$ cat src/rtl/regfile_scan_ctrl.sv
// Serial debug/scan access controller for the general register file.
// Framed serial read/write commands; shares write port 1 with the core, core has priority.
`ifndef WORD_LENGTH
`define WORD_LENGTH 32
`endif

module regfile_scan_ctrl #(
    parameter  int SIZE   = 16,
    parameter  int WIDTH  = `WORD_LENGTH,
    localparam int ADDR_W = $clog2(SIZE),
    localparam int CNT_W  = $clog2(WIDTH) + 1
) (
    input  logic              clk,
    input  logic              rst,
    input  logic              sEnable,
    input  logic              sIn,
    output logic              sOut,
    output logic              busy,
    output logic              done,
    input  logic              coreWe,
    input  logic [ADDR_W-1:0] coreWAddr,
    input  logic [WIDTH-1:0]  coreWData,
    output logic              rfWe,
    output logic [ADDR_W-1:0] rfWAddr,
    output logic [WIDTH-1:0]  rfWData,
    output logic [ADDR_W-1:0] rfRAddr,
    input  logic [WIDTH-1:0]  rfRData
);

    localparam logic [2:0] S_IDLE     = 3'd0;
    localparam logic [2:0] S_CMD_ADDR = 3'd1;
    localparam logic [2:0] S_DATA_IN  = 3'd2;
    localparam logic [2:0] S_CAPTURE  = 3'd3;
    localparam logic [2:0] S_DATA_OUT = 3'd4;
    localparam logic [2:0] S_WRITE    = 3'd5;
    localparam logic [2:0] S_END      = 3'd6;

    localparam logic [CNT_W-1:0] ADDR_LAST = CNT_W'(ADDR_W - 1);
    localparam logic [CNT_W-1:0] DATA_LAST = CNT_W'(WIDTH - 1);

    logic [2:0]        state_q, state_d;
    logic              cmd_q,   cmd_d;
    logic [ADDR_W-1:0] addr_q,  addr_d;
    logic [WIDTH-1:0]  data_q,  data_d;
    logic [CNT_W-1:0]  cnt_q,   cnt_d;
    logic              done_q,  done_d;
    logic              grant;

    // Debug write owns port 1 only while waiting in WRITE with the core idle; r0 is never written.
    assign grant = (state_q == S_WRITE) && !coreWe && (addr_q != '0);

    always_comb begin
        // NOTE: every always_comb output gets a default first so no path can infer a latch.
        state_d = state_q;
        cmd_d   = cmd_q;
        addr_d  = addr_q;
        data_d  = data_q;
        cnt_d   = cnt_q;
        done_d  = 1'b0;
        case (state_q)
            S_IDLE: begin
                if (sEnable) begin
                    cmd_d   = sIn;
                    cnt_d   = '0;
                    state_d = S_CMD_ADDR;
                end
            end
            S_CMD_ADDR: begin
                if (!sEnable) begin
                    state_d = S_IDLE;
                end else begin
                    addr_d = ADDR_W'({addr_q, sIn});
                    if (cnt_q == ADDR_LAST) begin
                        cnt_d   = '0;
                        state_d = cmd_q ? S_DATA_IN : S_CAPTURE;
                    end else begin
                        cnt_d = cnt_q + 1'b1;
                    end
                end
            end
            S_DATA_IN: begin
                if (!sEnable) begin
                    state_d = S_IDLE;
                end else begin
                    data_d = WIDTH'({data_q, sIn});
                    if (cnt_q == DATA_LAST) begin
                        cnt_d   = '0;
                        state_d = S_WRITE;
                    end else begin
                        cnt_d = cnt_q + 1'b1;
                    end
                end
            end
            S_CAPTURE: begin
                if (!sEnable) begin
                    state_d = S_IDLE;
                end else begin
                    data_d  = rfRData;
                    cnt_d   = '0;
                    state_d = S_DATA_OUT;
                end
            end
            S_DATA_OUT: begin
                if (!sEnable) begin
                    state_d = S_IDLE;
                end else begin
                    data_d = {data_q[WIDTH-2:0], 1'b0};
                    if (cnt_q == DATA_LAST) begin
                        cnt_d   = '0;
                        done_d  = 1'b1;
                        state_d = S_END;
                    end else begin
                        cnt_d = cnt_q + 1'b1;
                    end
                end
            end
            S_WRITE: begin
                // Committed: sEnable is ignored, only the core can stall completion.
                if (!coreWe || (addr_q == '0)) begin
                    done_d  = 1'b1;
                    state_d = S_END;
                end
            end
            S_END: begin
                if (!sEnable) begin
                    state_d = S_IDLE;
                end
            end
            default: state_d = S_IDLE;
        endcase
    end

    always_ff @(posedge clk or negedge rst) begin
        if (!rst) begin
            state_q <= S_IDLE;
            cmd_q   <= 1'b0;
            addr_q  <= '0;
            data_q  <= '0;
            cnt_q   <= '0;
            done_q  <= 1'b0;
        end else begin
            // NOTE: non-blocking assignments so every register samples pre-edge values.
            state_q <= state_d;
            cmd_q   <= cmd_d;
            addr_q  <= addr_d;
            data_q  <= data_d;
            cnt_q   <= cnt_d;
            done_q  <= done_d;
        end
    end

    assign rfWe    = grant ? 1'b1   : coreWe;
    assign rfWAddr = grant ? addr_q : coreWAddr;
    assign rfWData = grant ? data_q : coreWData;
    assign rfRAddr = addr_q;
    assign sOut    = (state_q == S_DATA_OUT) && data_q[WIDTH-1];
    assign busy    = (state_q != S_IDLE);
    assign done    = done_q;

endmodule

$ cat config.mk
export PLATFORM = asap7
export DESIGN_NAME = regfile_scan_ctrl
export DESIGN_NICKNAME = d
export VERILOG_FILES = /design/src/rtl/regfile_scan_ctrl.sv
export SDC_FILE = /design/constraint.sdc
export NUM_CORES = 1
export LEC_CHECK = 0
export ABC_AREA = 1
export CAP_MARGIN = 0
export CORE_UTILIZATION = 45
export CORNER = BC
export CTS_CLUSTER_DIAMETER = 15
export DETAILED_ROUTE_END_ITERATION = 7
export DONT_BUFFER_PORTS = 1
export GPL_TIMING_DRIVEN = 0
export PLACE_DENSITY = 0.63
export SLEW_MARGIN = 10
export SYNTH_ARGS = -nofsm -noshare
export SYNTH_HDL_FRONTEND = slang
export SYNTH_SLANG_ARGS = --single-unit
$ cat constraint.sdc
# times in ps, capacitances in fF
create_clock -name clk -period 280 [get_ports clk]
set_clock_uncertainty 10 [all_clocks]
set_input_delay 28 -clock clk [delete_from_list [all_inputs] [get_ports clk]]
set_output_delay 28 -clock clk [all_outputs]
set_load 2 [all_outputs]
### After elaboration in Yosys (flattened, before gate mapping)

Cells that the tools add are included.

* register bits after elaboration: 47
* bits in latches: 0
* bits in writable memories: 0
* bits in read-only memories: 0
* input port bits: 73
* output and inout bits: 44
* word-level logic and storage cells: 74
* memories kept: 0

* add/subtract/negate cells: 1
* multiply operators: 0
* div/mod/pow operators: 0
* $lt $le $gt $ge: 0
* eq/ne operators: 20
* shift-type cells: 0
* mux-type cells: 29
* bitwise logic cells: 0
* reduce and logical (&&, ||, !) cells: 18

Operator list (number)
* $mux W32: 4
* $pmux W32 S3: 1
* $mux W3: 10
* $mux W6: 5
* $pmux W3 S7: 1
* $pmux W6 S3: 1
* $ne A2 B2 Y1 const B: 6
* $eq A3 B3 Y1 const B: 3
* $ne A3 B3 Y1 const B: 3
* $reduce_bool A3 Y1: 3
* $reduce_and A4 Y1: 2
* $add A6 B1 Y6 const B: 1
* $eq A3 B2 Y1 const B: 2
* $eq A6 B2 Y1 const B: 1
* $eq A6 B5 Y1 const B: 1
* $ne A2 B1 Y1 const B: 3
* $reduce_and A6 Y1: 1
* $mux W1: 5
* $logic_not A4 Y1: 1
* $mux W4: 1
* $reduce_and A2 Y1: 2
* $reduce_bool A4 Y1: 1
* $reduce_or A2 Y1: 2
* $eq A3 B1 Y1 const B: 1
* other kinds (5): 7

### Longest topological paths before layout

Gate-level depths: netlist (run 1).

* depth after elaboration: 4
* depth in mapped cells: 9
* gate-level depth less buffers: 8

### Worst setup path after synthesis (run 1)

OpenSTA, ideal clock, no wires.

* path kind: register to output
* start point: register state_q[1]
* end point: output rfWAddr[0]
* data arrival time: 178.3 ps
* setup slack: 63.7 ps
* stages on the path, launching flop included: 7
* path buffers: 1
* path through: DFFASRHQNx1 INVx4 NOR3x2 NAND3x2 BUFx6f NOR2x1 AO21x2

* word-level cells in the longest chain between the ends: 4

RTL lines
* start, declared: RTL line 41 `logic [2:0] state_q, state_d;`
* start signal, assigned: RTL line 143 `state_q <= state_d;`
* $eq A3 B3 Y1: RTL line 50 `assign grant = (state_q == S_WRITE) && !coreWe && (addr_q != '0);`
* $logic_and A1 B1 Y1 (2 in series): RTL line 50
* $mux W4: RTL line 153 `assign rfWAddr = grant ? addr_q : coreWAddr;`
* end, declared: RTL line 24 `output logic [ADDR_W-1:0] rfWAddr,`

No other way between the ends.

### Worst setup path in the final report (run 1)

* start point: register state_q[1]
* end point: output rfWAddr[1]

Same word-level chain as after synthesis.

==> impl_metrics.py, run 1 <==
metrics = {
    "synth": {
        "ys_types": 31,
        "yosysTopAreaCell": "DFFASRHQNx1",
        "ys_seq_area_share_pct": 34.8,
        "synth_async_sr_flop_share_pct": 100,
        "synth_area_leaders": "DFFASRHQNx1, NAND2x1, OA21x2",
        "ys_ff_latch": 47,
        "avgSynthCellArea_sq_um": 0.133,
        "synth_top_area_share_pct": 34.8,
        "synth_flop_cell": "DFFASRHQNx1",
        "yosysWarnings": 1,
        "syn-cell-area_sq_um": 51.2,
        "syn_inst": 385,
    },
    "grt": {
        "grt_first_pass_wirelength_um": 1660,
        "grt_start_max_net_pins": 48,
        "grtUsageTotal_pct": 7.97,
        "grt_pass1_vias": 3633,
        "grt-ovfl-total": 0,
    },
    "worst_setup_path": {
        "crit_type": "flop to primary output",
        "r2r-start": "state_q[1]$_DFFE_PN0P_",
        "worst-path-max-fanout": 10,
        "cpLargestDelayFamily": "simple AND/OR/NAND/NOR gates",
        "crit_cells": 6,
        "worst-path-buf-inv": 2,
        "crit_arrival_ps": 228,
        "end_kind": "primary output",
        "cp-start-kind": "flop",
        "cp.required_ps": 242,
        "crit_path_top_delay_cell": "DFFASRHQNx1",
        "r2r_slack_ps": 66,
        "reg2regPathDepth": 8,
        "path_cells": "INVx4 > NOR3x2 > NAND3x2 > BUFx6f > NOR2x1 > AO21x2",
        "crit_path_max_incr_delay_ps": 55,
        "r2r-end": "data_q[22]$_DFFE_PN0P_",
    },
    "finish": {
        "drive_gt1_share_pct": 39.8,
        "mostFrequentLayoutCell": "NAND2x1",
        "antenna_cells": 0,
        "layout_common_cells": "NAND2x1, OA21x2, BUFx2",
        "syn_to_final_growth_pct": 17.5,
        "fin_nets": 562,
        "layoutNonFillerInstCount": 568,
    },
    "worst_hold_path": {
        "hold_class": "input pin to flop",
        "hold-path-cell-count": 3,
        "hold_path_end": "data_q[18]$_DFFE_PN0P_",
        "worstHoldStart": "rfRData[18]",
    },
    "floorplan": {
        "start_util_pct": 45.7,
        "io_pins": 117,
        "die_y_um": 12.7,
        "die_w_um": 12.7,
        "core_sq_um": 112,
        "die_area_sq_um": 160,
        "rows": 39,
    },
    "clock_tree": {
        "numCtsBuffers": 5,
        "cts.sinks": 47,
        "cts_tree": "done",
        "insertion_delay_ps": 44,
        "h-tree-depth": 2,
        "cts-root-buf": "BUFx4",
        "path_clk_slew_ps": 20,
        "clk_path_buf_depth": 2,
    },
    "placed_design": {
        "place.gp.congestion": 0.532,
        "portBuffers": 0,
        "dp.cells": 509,
        "hpwl_um": 788,
    },
    "route": {
        "remaining_drc_errors": 0,
        "dr.pass1.iters": 3,
        "final_antenna_net_count": 0,
        "via_per_inst": 6.49,
        "drt-initial-drc-count": 67,
        "finalWirelength_um": 1050,
        "wl_per_cell_um": 1.85,
        "via_count": 3689,
    },
    "timing": {
        "finalHoldViolCount": 0,
        "layout_min_cycle_time_ps": 266,
        "finalSetupTns_ps": 0,
        "setup_viol": 0,
        "max_clock_freq_mhz": 3760,
        "worstMarginPinSlew_ps": 183,
        "fin_crit_sh_pct": 95.1,
        "slew_viol_final": 0,
        "relSlewSlack_pct": 42.9,
        "rsz0062_at_grt": "no",
    },
    "power": {
        "vdd_drop_max_mv": 9.72,
        "pwr_density_cell_nw_per_um2": 27400,
        "leakagePower_nw": 36.4,
    },
    "run": {
        "cap_violations": 0,
    },
    "status": {
        "status": "finished, final reports clean",
    },
}
tightest hold or removal path: cells and delay by family:
| kind | cells | cell delay [ps] |
|---|---|---|
| buf+inv | 1 | 11 |
| compound gates | 2 | 31 |
cell type report:
cell class,instances,area [sq um]
Clock inverter,1,0.0875
Multi-Input combinational cell,291,28.9
Timing Repair Buffer,51,3.73
Inverter,22,1.11
Clock buffer,7,0.860
Tie cell,47,2.06
Fill cell,638,51.8
Sequential cell,47,17.8
Buffer,24,3.30
Tap cell,78,2.27
power breakdown:
part           internal, mW  leakage (nW)  switching (mW)  total (mW)
Sequential            0.419          5.72           0.140       0.559
Clock                0.0773         0.750          0.0849       0.162
Combinational         0.473          29.9           0.457       0.930
metal layers:
metal  global-route usage [%]  part of all wire (%)  wire [um]  vias to the layer above
M7                          0                     0          0                        -
M6                          0                     0          0                        0
M5                       2.64                   4.8         50                        4
M4                       3.21                   9.9        104                       61
M3                       15.3                    46        479                      206
M2                       18.2                    40        418                     2010
M1                          -                     -          -                     1408
per-stage QoR:
stage	hold slack, ps	util (%)	cell area, sq um	setup slack (ps)	power (mW)
6_report	1.56	53.7	60.2	13.7	1.65
5_1_grt	0.0437	53.7	60.2	2.21	1.71
4_1_cts	0.597	53.1	59.5	13.6	1.65
3_5_place_dp	2.05	49.5	55.5	44.8	1.46
3_3_place_gp	2.21	49.5	55.5	45.1	1.46
2_1_floorplan	1.10	-	53.2	63.7	1.39
cells in the mapped netlist, types with 2 or more instances:
| cell | count |
|---|---|
| AND2x2 | 6 |
| AO21x1 | 25 |
| AO21x2 | 23 |
| AOI21x1 | 5 |
| BUFx12f | 4 |
| BUFx2 | 4 |
| BUFx3 | 3 |
| BUFx4f | 7 |
| BUFx6f | 6 |
| DFFASRHQNx1 | 47 |
| INVx1 | 17 |
| INVx2 | 2 |
| INVx4 | 2 |
| NAND2x1 | 81 |
| NAND2x2 | 5 |
| NAND3x1 | 8 |
| NOR2x1 | 50 |
| NOR2x2 | 2 |
| OA21x2 | 63 |
| OAI21x1 | 12 |
| OR2x2 | 2 |
| XOR2x2 | 2 |
flip-flops by register name, summed over array words and instances (netlist names):
name     cells
data_q      32
cnt_q        6
rfRAddr      4
state_q      3
cmd_q        1
done         1
cell families (layout without fill, tap and decap cells):
group | count (synthesis) | after routing | synth area share [%]
AND/OR/NAND/NOR | 159 | 159 | 30.0
flip-flops | 47 | 47 | 34.8
XOR/XNOR | 3 | 3 | 0.968
buffers and inverters | 46 | 105 | 8.60
AO/OA/AOI/OAI | 129 | 129 | 25.5
other | 1 | 47 | 0.0854
worst max path at each step:
stage,from,endpoint
final,state_q[1]$_DFFE_PN0P_,rfWAddr[1]
after global routing,state_q[1]$_DFFE_PN0P_,rfWData[3]
after CTS,state_q[1]$_DFFE_PN0P_,rfWData[26]
after detailed placement,state_q[1]$_DFFE_PN0P_,rfWData[31]
after global placement,state_q[1]$_DFFE_PN0P_,rfWData[26]
after floorplan,state_q[1]$_DFFE_PN0P_,rfWAddr[0]
timing repair:
action	4_1_cts	5_1_grt
setup buffers	1	0
hold endpoints to repair	83	11
resized for setup	0	0
endpoints found under the setup margin	34	0
hold buffers	41	9
(Power assumes the default switching activity.)
==> run 2: changes to the inputs <==
Settings changed: CORE_ASPECT_RATIO from default to 1.75, RECOVER_POWER from default to 25.
==> run 2 against run 1 <==
Net effect:
- the run now ends with hold timing unresolved
- critical path type unchanged
- global-route usage increased by 0.76 points
- register-to-register slack about the same
- routed wire length increased by 9.3%
==> impl_metrics.py, run 2 (synthesis gave the netlist of run 1 again) <==
metrics = {
    "grt": {
        "grt_pass1_vias": 3700,
        "grt-ovfl-total": 0,
        "grtUsageTotal_pct": 8.73,
        "grt_start_max_net_pins": 48,
        "grt_first_pass_wirelength_um": 1780,
    },
    "worst_setup_path": {
        "reg2regPathDepth": 9,
        "end_kind": "primary output",
        "r2r-start": "state_q[1]$_DFFE_PN0P_",
        "crit_type": "flop to primary output",
        "worst-path-max-fanout": 10,
        "r2r-end": "data_q[26]$_DFFE_PN0P_",
        "crit_arrival_ps": 227,
        "r2r_slack_ps": 66,
        "cp-start-kind": "flop",
        "cp.required_ps": 242,
    },
    "finish": {
        "layoutNonFillerInstCount": 583,
        "layout_common_cells": "NAND2x1, OA21x2, NOR2x1",
        "drive_gt1_share_pct": 38.7,
        "largest-register": "data_q",
        "largest_reg_flops": 32,
        "fin_nets": 553,
        "mostFrequentLayoutCell": "NAND2x1",
        "final_util_pct": 54.7,
        "antenna_cells": 0,
        "syn_to_final_growth_pct": 17.5,
    },
    "clock_tree": {
        "path_clk_slew_ps": 20,
        "ctsResizeCount": 0,
        "insertion_delay_ps": 43,
        "clk_path_buf_depth": 2,
        "numCtsBuffers": 5,
        "h-tree-depth": 2,
        "cts_tree": "done",
        "cts.sinks": 47,
        "cts-root-buf": "BUFx4",
    },
    "power": {
        "power_frac_clock_pct": 9.5,
        "pwr_density_cell_nw_per_um2": 27400,
        "p_comb_share_pct": 56.6,
        "vdd_drop_max_mv": 4.74,
        "netSwitchingFraction_pct": 41.4,
        "leakagePower_nw": 36.0,
        "p_seq_share_pct": 33.9,
        "p_sw_mw": 0.682,
        "p_int_mw": 0.965,
    },
    "timing": {
        "fin_crit_sh_pct": 94.8,
        "slew_viol_final": 0,
        "finalSetupTns_ps": 0,
        "whs_ps": -3.84,
        "finalHoldViolCount": 2,
        "setup_viol": 0,
        "layout_min_cycle_time_ps": 265,
        "worstMarginPinSlew_ps": 166,
        "finalWorstSetupSlack_ps": 14.5,
        "relSlewSlack_pct": 48.0,
        "max_clock_freq_mhz": 3770,
        "rsz0062_at_grt": "no",
    },
    "placed_design": {
        "place.gp.congestion": 0.539,
        "portBuffers": 0,
        "hpwl_um": 885,
        "place_ws_ps": 42.4,
        "dp.cells": 533,
    },
    "status": {
        "status": "finished, violations left",
        "violations": "hold timing",
    },
    "floorplan": {
        "die_w_um": 10.1,
        "start_util_pct": 46.5,
        "core_sq_um": 110,
        "io_pins": 117,
        "rows": 51,
        "die_y_um": 16.1,
        "die_area_sq_um": 162,
    },
    "route": {
        "final_antenna_net_count": 0,
        "via_per_inst": 6.27,
        "via_count": 3657,
        "dr.pass1.iters": 3,
        "drt-initial-drc-count": 88,
        "remaining_drc_errors": 0,
        "finalWirelength_um": 1150,
        "wl_per_cell_um": 1.97,
    },
    "worst_hold_path": {
        "hold_class": "input pin to asynchronous set/reset pin",
    },
    "run": {
        "cap_violations": 0,
    },
}
run 2: how the worst max path moves through the flow:
stage	slack, ps	to	startpoint
floorplan	64	rfWAddr[0]	state_q[1]$_DFFE_PN0P_
global placement	44	rfWData[4]	state_q[1]$_DFFE_PN0P_
detailed placement	42	rfWData[4]	state_q[1]$_DFFE_PN0P_
CTS	11	rfWData[4]	rfRAddr[2]$_DFFE_PN0P_
global route	4	rfWData[4]	rfRAddr[2]$_DFFE_PN0P_
finish	15	rfWData[4]	rfRAddr[2]$_DFFE_PN0P_
run 2: through the flow:
step / area (sq um) / power [mW]
finish: 60.2 / 1.65
global route: 60.2 / 1.71
CTS: 60.2 / 1.66
detailed placement: 56.2 / 1.47
global placement: 56.2 / 1.46
floorplan: 53.2 / 1.39
run 2: routing by layer:
layer / vias up / global-route usage, % / wire length, um
M3: 194 / 19.8 / 629
M6: 0 / 0 / 0
M7: - / 0 / 0
M5: 0 / 4.04 / 80
M2: 1996 / 16.1 / 352
M1: 1389 / - / -
M4: 78 / 2.26 / 87
run 2: timing repair:
action,in CTS,in global routing
setup buffers,1,0
endpoints found under the setup margin,34,0
hold buffers,41,0
endpoints found under the hold margin,83,0
run 2: power by group through the flow:
| stage | clock network (mW) | registers, mW | logic (mW) |
|---|---|---|---|
| after floorplan | 0 | 0.554 | 0.838 |
| after global placement | 0 | 0.568 | 0.895 |
| after detailed placement | 0 | 0.569 | 0.900 |
| after CTS | 0.162 | 0.559 | 0.936 |
| after global routing | 0.166 | 0.568 | 0.973 |
| final | 0.157 | 0.558 | 0.933 |
run 2: critical path, stage by stage, from the launching register on:
cell         delay [ps]
DFFASRHQNx1          54
AND2x2               21
NAND2x1              18
NAND3x2              31
BUFx6f               25
NOR2x1               10
AO21x2               22
run 2: layout make-up:
class / count / area (sq um)
plain buffers: 24 / 3.30
clock buffers: 8 / 0.889
fillers: 658 / 49.9
inverters: 22 / 1.11
multi-input cells: 291 / 28.9
flip-flops and latches: 47 / 17.8
well taps: 102 / 2.97
tie cells: 47 / 2.06
repair buffers: 42 / 3.08
==> run 3: changes to the inputs <==
Settings changed: ABC_AREA 1 to default.
==> run 3 against run 2 <==
Net effect:
- clock power up 3%
- area after synthesis down 10%
- sequential power down 3%
- critical path type unchanged
- sequential cell count unchanged
- the run now ends clean
- clock-buffer cell count unchanged
- fmax down 2.4%
- via count down 5.8%
- utilization up 0.13 points
- largest power group unchanged
- cell area down 8.9%
==> impl_metrics.py, run 3 <==
metrics = {
    "finish": {
        "seq_area_sq_um": 17.8,
        "fill_cells": 580,
        "layout_common_cells": "BUFx2, DFFASRHQNx1, TIEHIx1",
        "antenna_cells": 0,
        "largest-register": "data_q",
        "largest_reg_flops": 32,
        "drive_gt1_share_pct": 34.2,
        "multi_input_area_sq_um": 24.6,
        "fin_nets": 502,
        "mostFrequentLayoutCell": "BUFx2",
        "final_util_pct": 54.8,
        "syn_to_final_growth_pct": 19.4,
    },
    "clock_tree": {
        "path_clk_slew_ps": 20,
        "clk_path_buf_depth": 2,
        "ctsResizeCount": 0,
        "cts.sinks": 47,
        "insertion_delay_ps": 43,
        "numCtsBuffers": 5,
        "h-tree-depth": 2,
        "cts_tree": "done",
        "cts-root-buf": "BUFx4",
    },
    "synth": {
        "synth_area_leaders": "DFFASRHQNx1, AOI21x1, OA211x2",
        "syn_inst": 334,
        "synth_top_area_share_pct": 38.8,
        "synth_async_sr_flop_share_pct": 100,
        "yosysWarnings": 1,
        "yosysTopAreaCell": "DFFASRHQNx1",
        "synth_flop_cell": "DFFASRHQNx1",
        "ys_types": 30,
        "synth_fa_ha_area_share_pct": 0.286,
        "synth_compound_area_share_pct": 29.3,
        "synthXorXnorAreaFrac_pct": 1.40,
        "synth_comb_area_leader": "compound AO/OA/AOI/OAI gates",
        "synth.most_common_cell": "DFFASRHQNx1",
        "synth_common_cells": "DFFASRHQNx1, NAND2x1, NOR2x1",
        "synthSimpleGateAreaFrac_pct": 22.6,
        "ys_ff_latch": 47,
        "syn-cell-area_sq_um": 45.9,
        "ys_seq_area_share_pct": 38.8,
        "avgSynthCellArea_sq_um": 0.137,
    },
    "placed_design": {
        "portBuffers": 0,
        "place.gp.congestion": 0.541,
        "hpwl_um": 812,
    },
    "route": {
        "m2Wirelength_um": 324,
        "finalWirelength_um": 1060,
        "routed-wl-m3_um": 558,
        "dr.pass1.iters": 4,
        "wl_per_cell_um": 2.01,
        "wl_m4_um": 103,
        "remaining_drc_errors": 0,
        "via_count": 3446,
        "final_antenna_net_count": 0,
        "via_per_inst": 6.53,
        "drt-initial-drc-count": 53,
    },
    "power": {
        "vdd_drop_max_mv": 4.80,
        "pwr_density_cell_nw_per_um2": 25200,
        "leakagePower_nw": 30.8,
        "p_total_mw": 1.38,
    },
    "grt": {
        "grt_pass1_vias": 3479,
        "grt_first_pass_wirelength_um": 1620,
        "grt_start_max_net_pins": 48,
        "grtUsageTotal_pct": 8.80,
        "grt-ovfl-total": 0,
    },
    "worst_setup_path": {
        "r2r-start": "state_q[1]$_DFFE_PN0P_",
        "crit_cells": 8,
        "r2r-end": "data_q[2]$_DFFE_PN0P_",
        "crit_type": "flop to primary output",
        "crit_start": "state_q[1]$_DFFE_PN0P_",
        "cp-start-kind": "flop",
        "cp.required_ps": 242,
        "crit_path_top_delay_cell": "DFFASRHQNx1",
        "path_cells": "BUFx6f > INVx3 > OR3x1 > OR3x1 > BUFx6f > BUFx12f > BUFx12f > AO21x2",
        "worst-path-buf-inv": 5,
        "crit_arrival_ps": 234,
        "end_kind": "primary output",
        "cpLargestDelayFamily": "buffers and inverters",
        "crit_path_max_incr_delay_ps": 45,
        "crit_end": "rfWData[14]",
        "worst-path-max-fanout": 10,
        "r2r_slack_ps": 50,
        "reg2regPathDepth": 8,
    },
    "floorplan": {
        "rows": 49,
        "die_y_um": 15.4,
        "die_w_um": 9.63,
        "io_pins": 117,
        "die_area_sq_um": 148,
        "start_util_pct": 45.9,
        "core_sq_um": 100,
    },
    "timing": {
        "finalSetupTns_ps": 0,
        "layout_min_cycle_time_ps": 272,
        "worstMarginPinSlew_ps": 159,
        "max_clock_freq_mhz": 3680,
        "relSlewSlack_pct": 50.3,
        "setup_viol": 0,
        "slew_viol_final": 0,
        "rsz0062_at_grt": "no",
        "finalHoldViolCount": 0,
        "fin_crit_sh_pct": 97.1,
    },
    "status": {
        "status": "finished, final reports clean",
    },
    "run": {
        "cap_violations": 0,
    },
    "worst_hold_path": {
        "hold_class": "input pin to flop",
    },
}
-- run 3: cell types whose count changed after synthesis, sizes merged, moves of 6 or more --
| cell | delta |
|---|---|
| NAND3 | -8 |
| NAND2 | -46 |
| AOI21 | +27 |
| OA21 | -55 |
| AND4 | +6 |
| OA211 | +30 |
| NOR2 | -12 |
| AND3 | +10 |
| OAI21 | -8 |
-- run 3: per-layer routing --
metal / share of wire (%) / global-route usage [%] / up-vias
M1: - / - / 1303
M2: 31 / 16.3 / 1861
M3: 53 / 19.6 / 200
M4: 9.7 / 2.94 / 82
M5: 7.1 / 3.81 / 0
M6: 0 / 0 / 0
M7: 0 / 0 / -
-- run 3: worst reg2reg max path, stage by stage, from the launching register on --
cell	delay, ps
DFFASRHQNx1	45
BUFx6f	17
BUFx3	18
AND2x4	20
AND2x4	18
OA21x2	22
BUFx2	24
OA211x2	35
AOI21x1	10
-- run 3: repair_timing --
item | in CTS | in global routing
endpoints found under the setup margin | 0 | 20
hold endpoints to repair | 81 | 2
setup buffers | 0 | 3
hold buffers | 37 | 2
-- run 3: cell families (layout without fill, tap and decap cells) --
family / Yosys count / count (layout)
other cells: 1 / 47
xor+xnor: 4 / 4
flops: 47 / 47
fa+ha+maj: 1 / 1
simple gates: 114 / 114
buf+inv: 42 / 92
compound gates: 125 / 125
-- run 3: metrics by stage --
stage                     area (sq um)  cells  setup slack (ps)  hold slack [ps]
after global routing              54.8    528              1.39            0.340
final                             54.8    528              8.05             1.79
after global placement            50.8    478              53.2             2.11
after CTS                         54.4    523              2.27            0.714
after detailed placement          50.8    478              52.9             1.93
after floorplan                   47.9    380              65.5             1.10
-- run 3: cell type report --
class                      instances  share of cell area, %
multi-input combinational        244                   44.9
sequential                        47                   32.5
timing repair buffer              42                   5.67
tap                               98                   5.21
buffer                            25                   4.89
tie                               47                   3.75
clock buffer                       8                   1.70
inverter                          17                   1.41
-- run 3: power by group --
part / leakage, nW / internal [mW] / total, mW / switching (mW)
sequential: 5.72 / 0.412 / 0.540 / 0.128
clock: 0.728 / 0.0796 / 0.161 / 0.0815
combinational: 24.4 / 0.313 / 0.682 / 0.370
total: 30.8 / 0.804 / 1.38 / 0.579
-- run 3: worst min-delay path by stage --
stage,slack (ps),startpoint,cells after the start,endpoint
final,2,sEnable,2,done$_DFF_PN0_
after global routing,0.3,rfRData[26],4,data_q[26]$_DFFE_PN0P_
after CTS,0.7,sEnable,2,done$_DFF_PN0_
after detailed placement,2,rst,0,data_q[23]$_DFFE_PN0P_
after global placement,2,rst,0,data_q[23]$_DFFE_PN0P_
after floorplan,1,rst,0,cmd_q$_DFFE_PN0P_
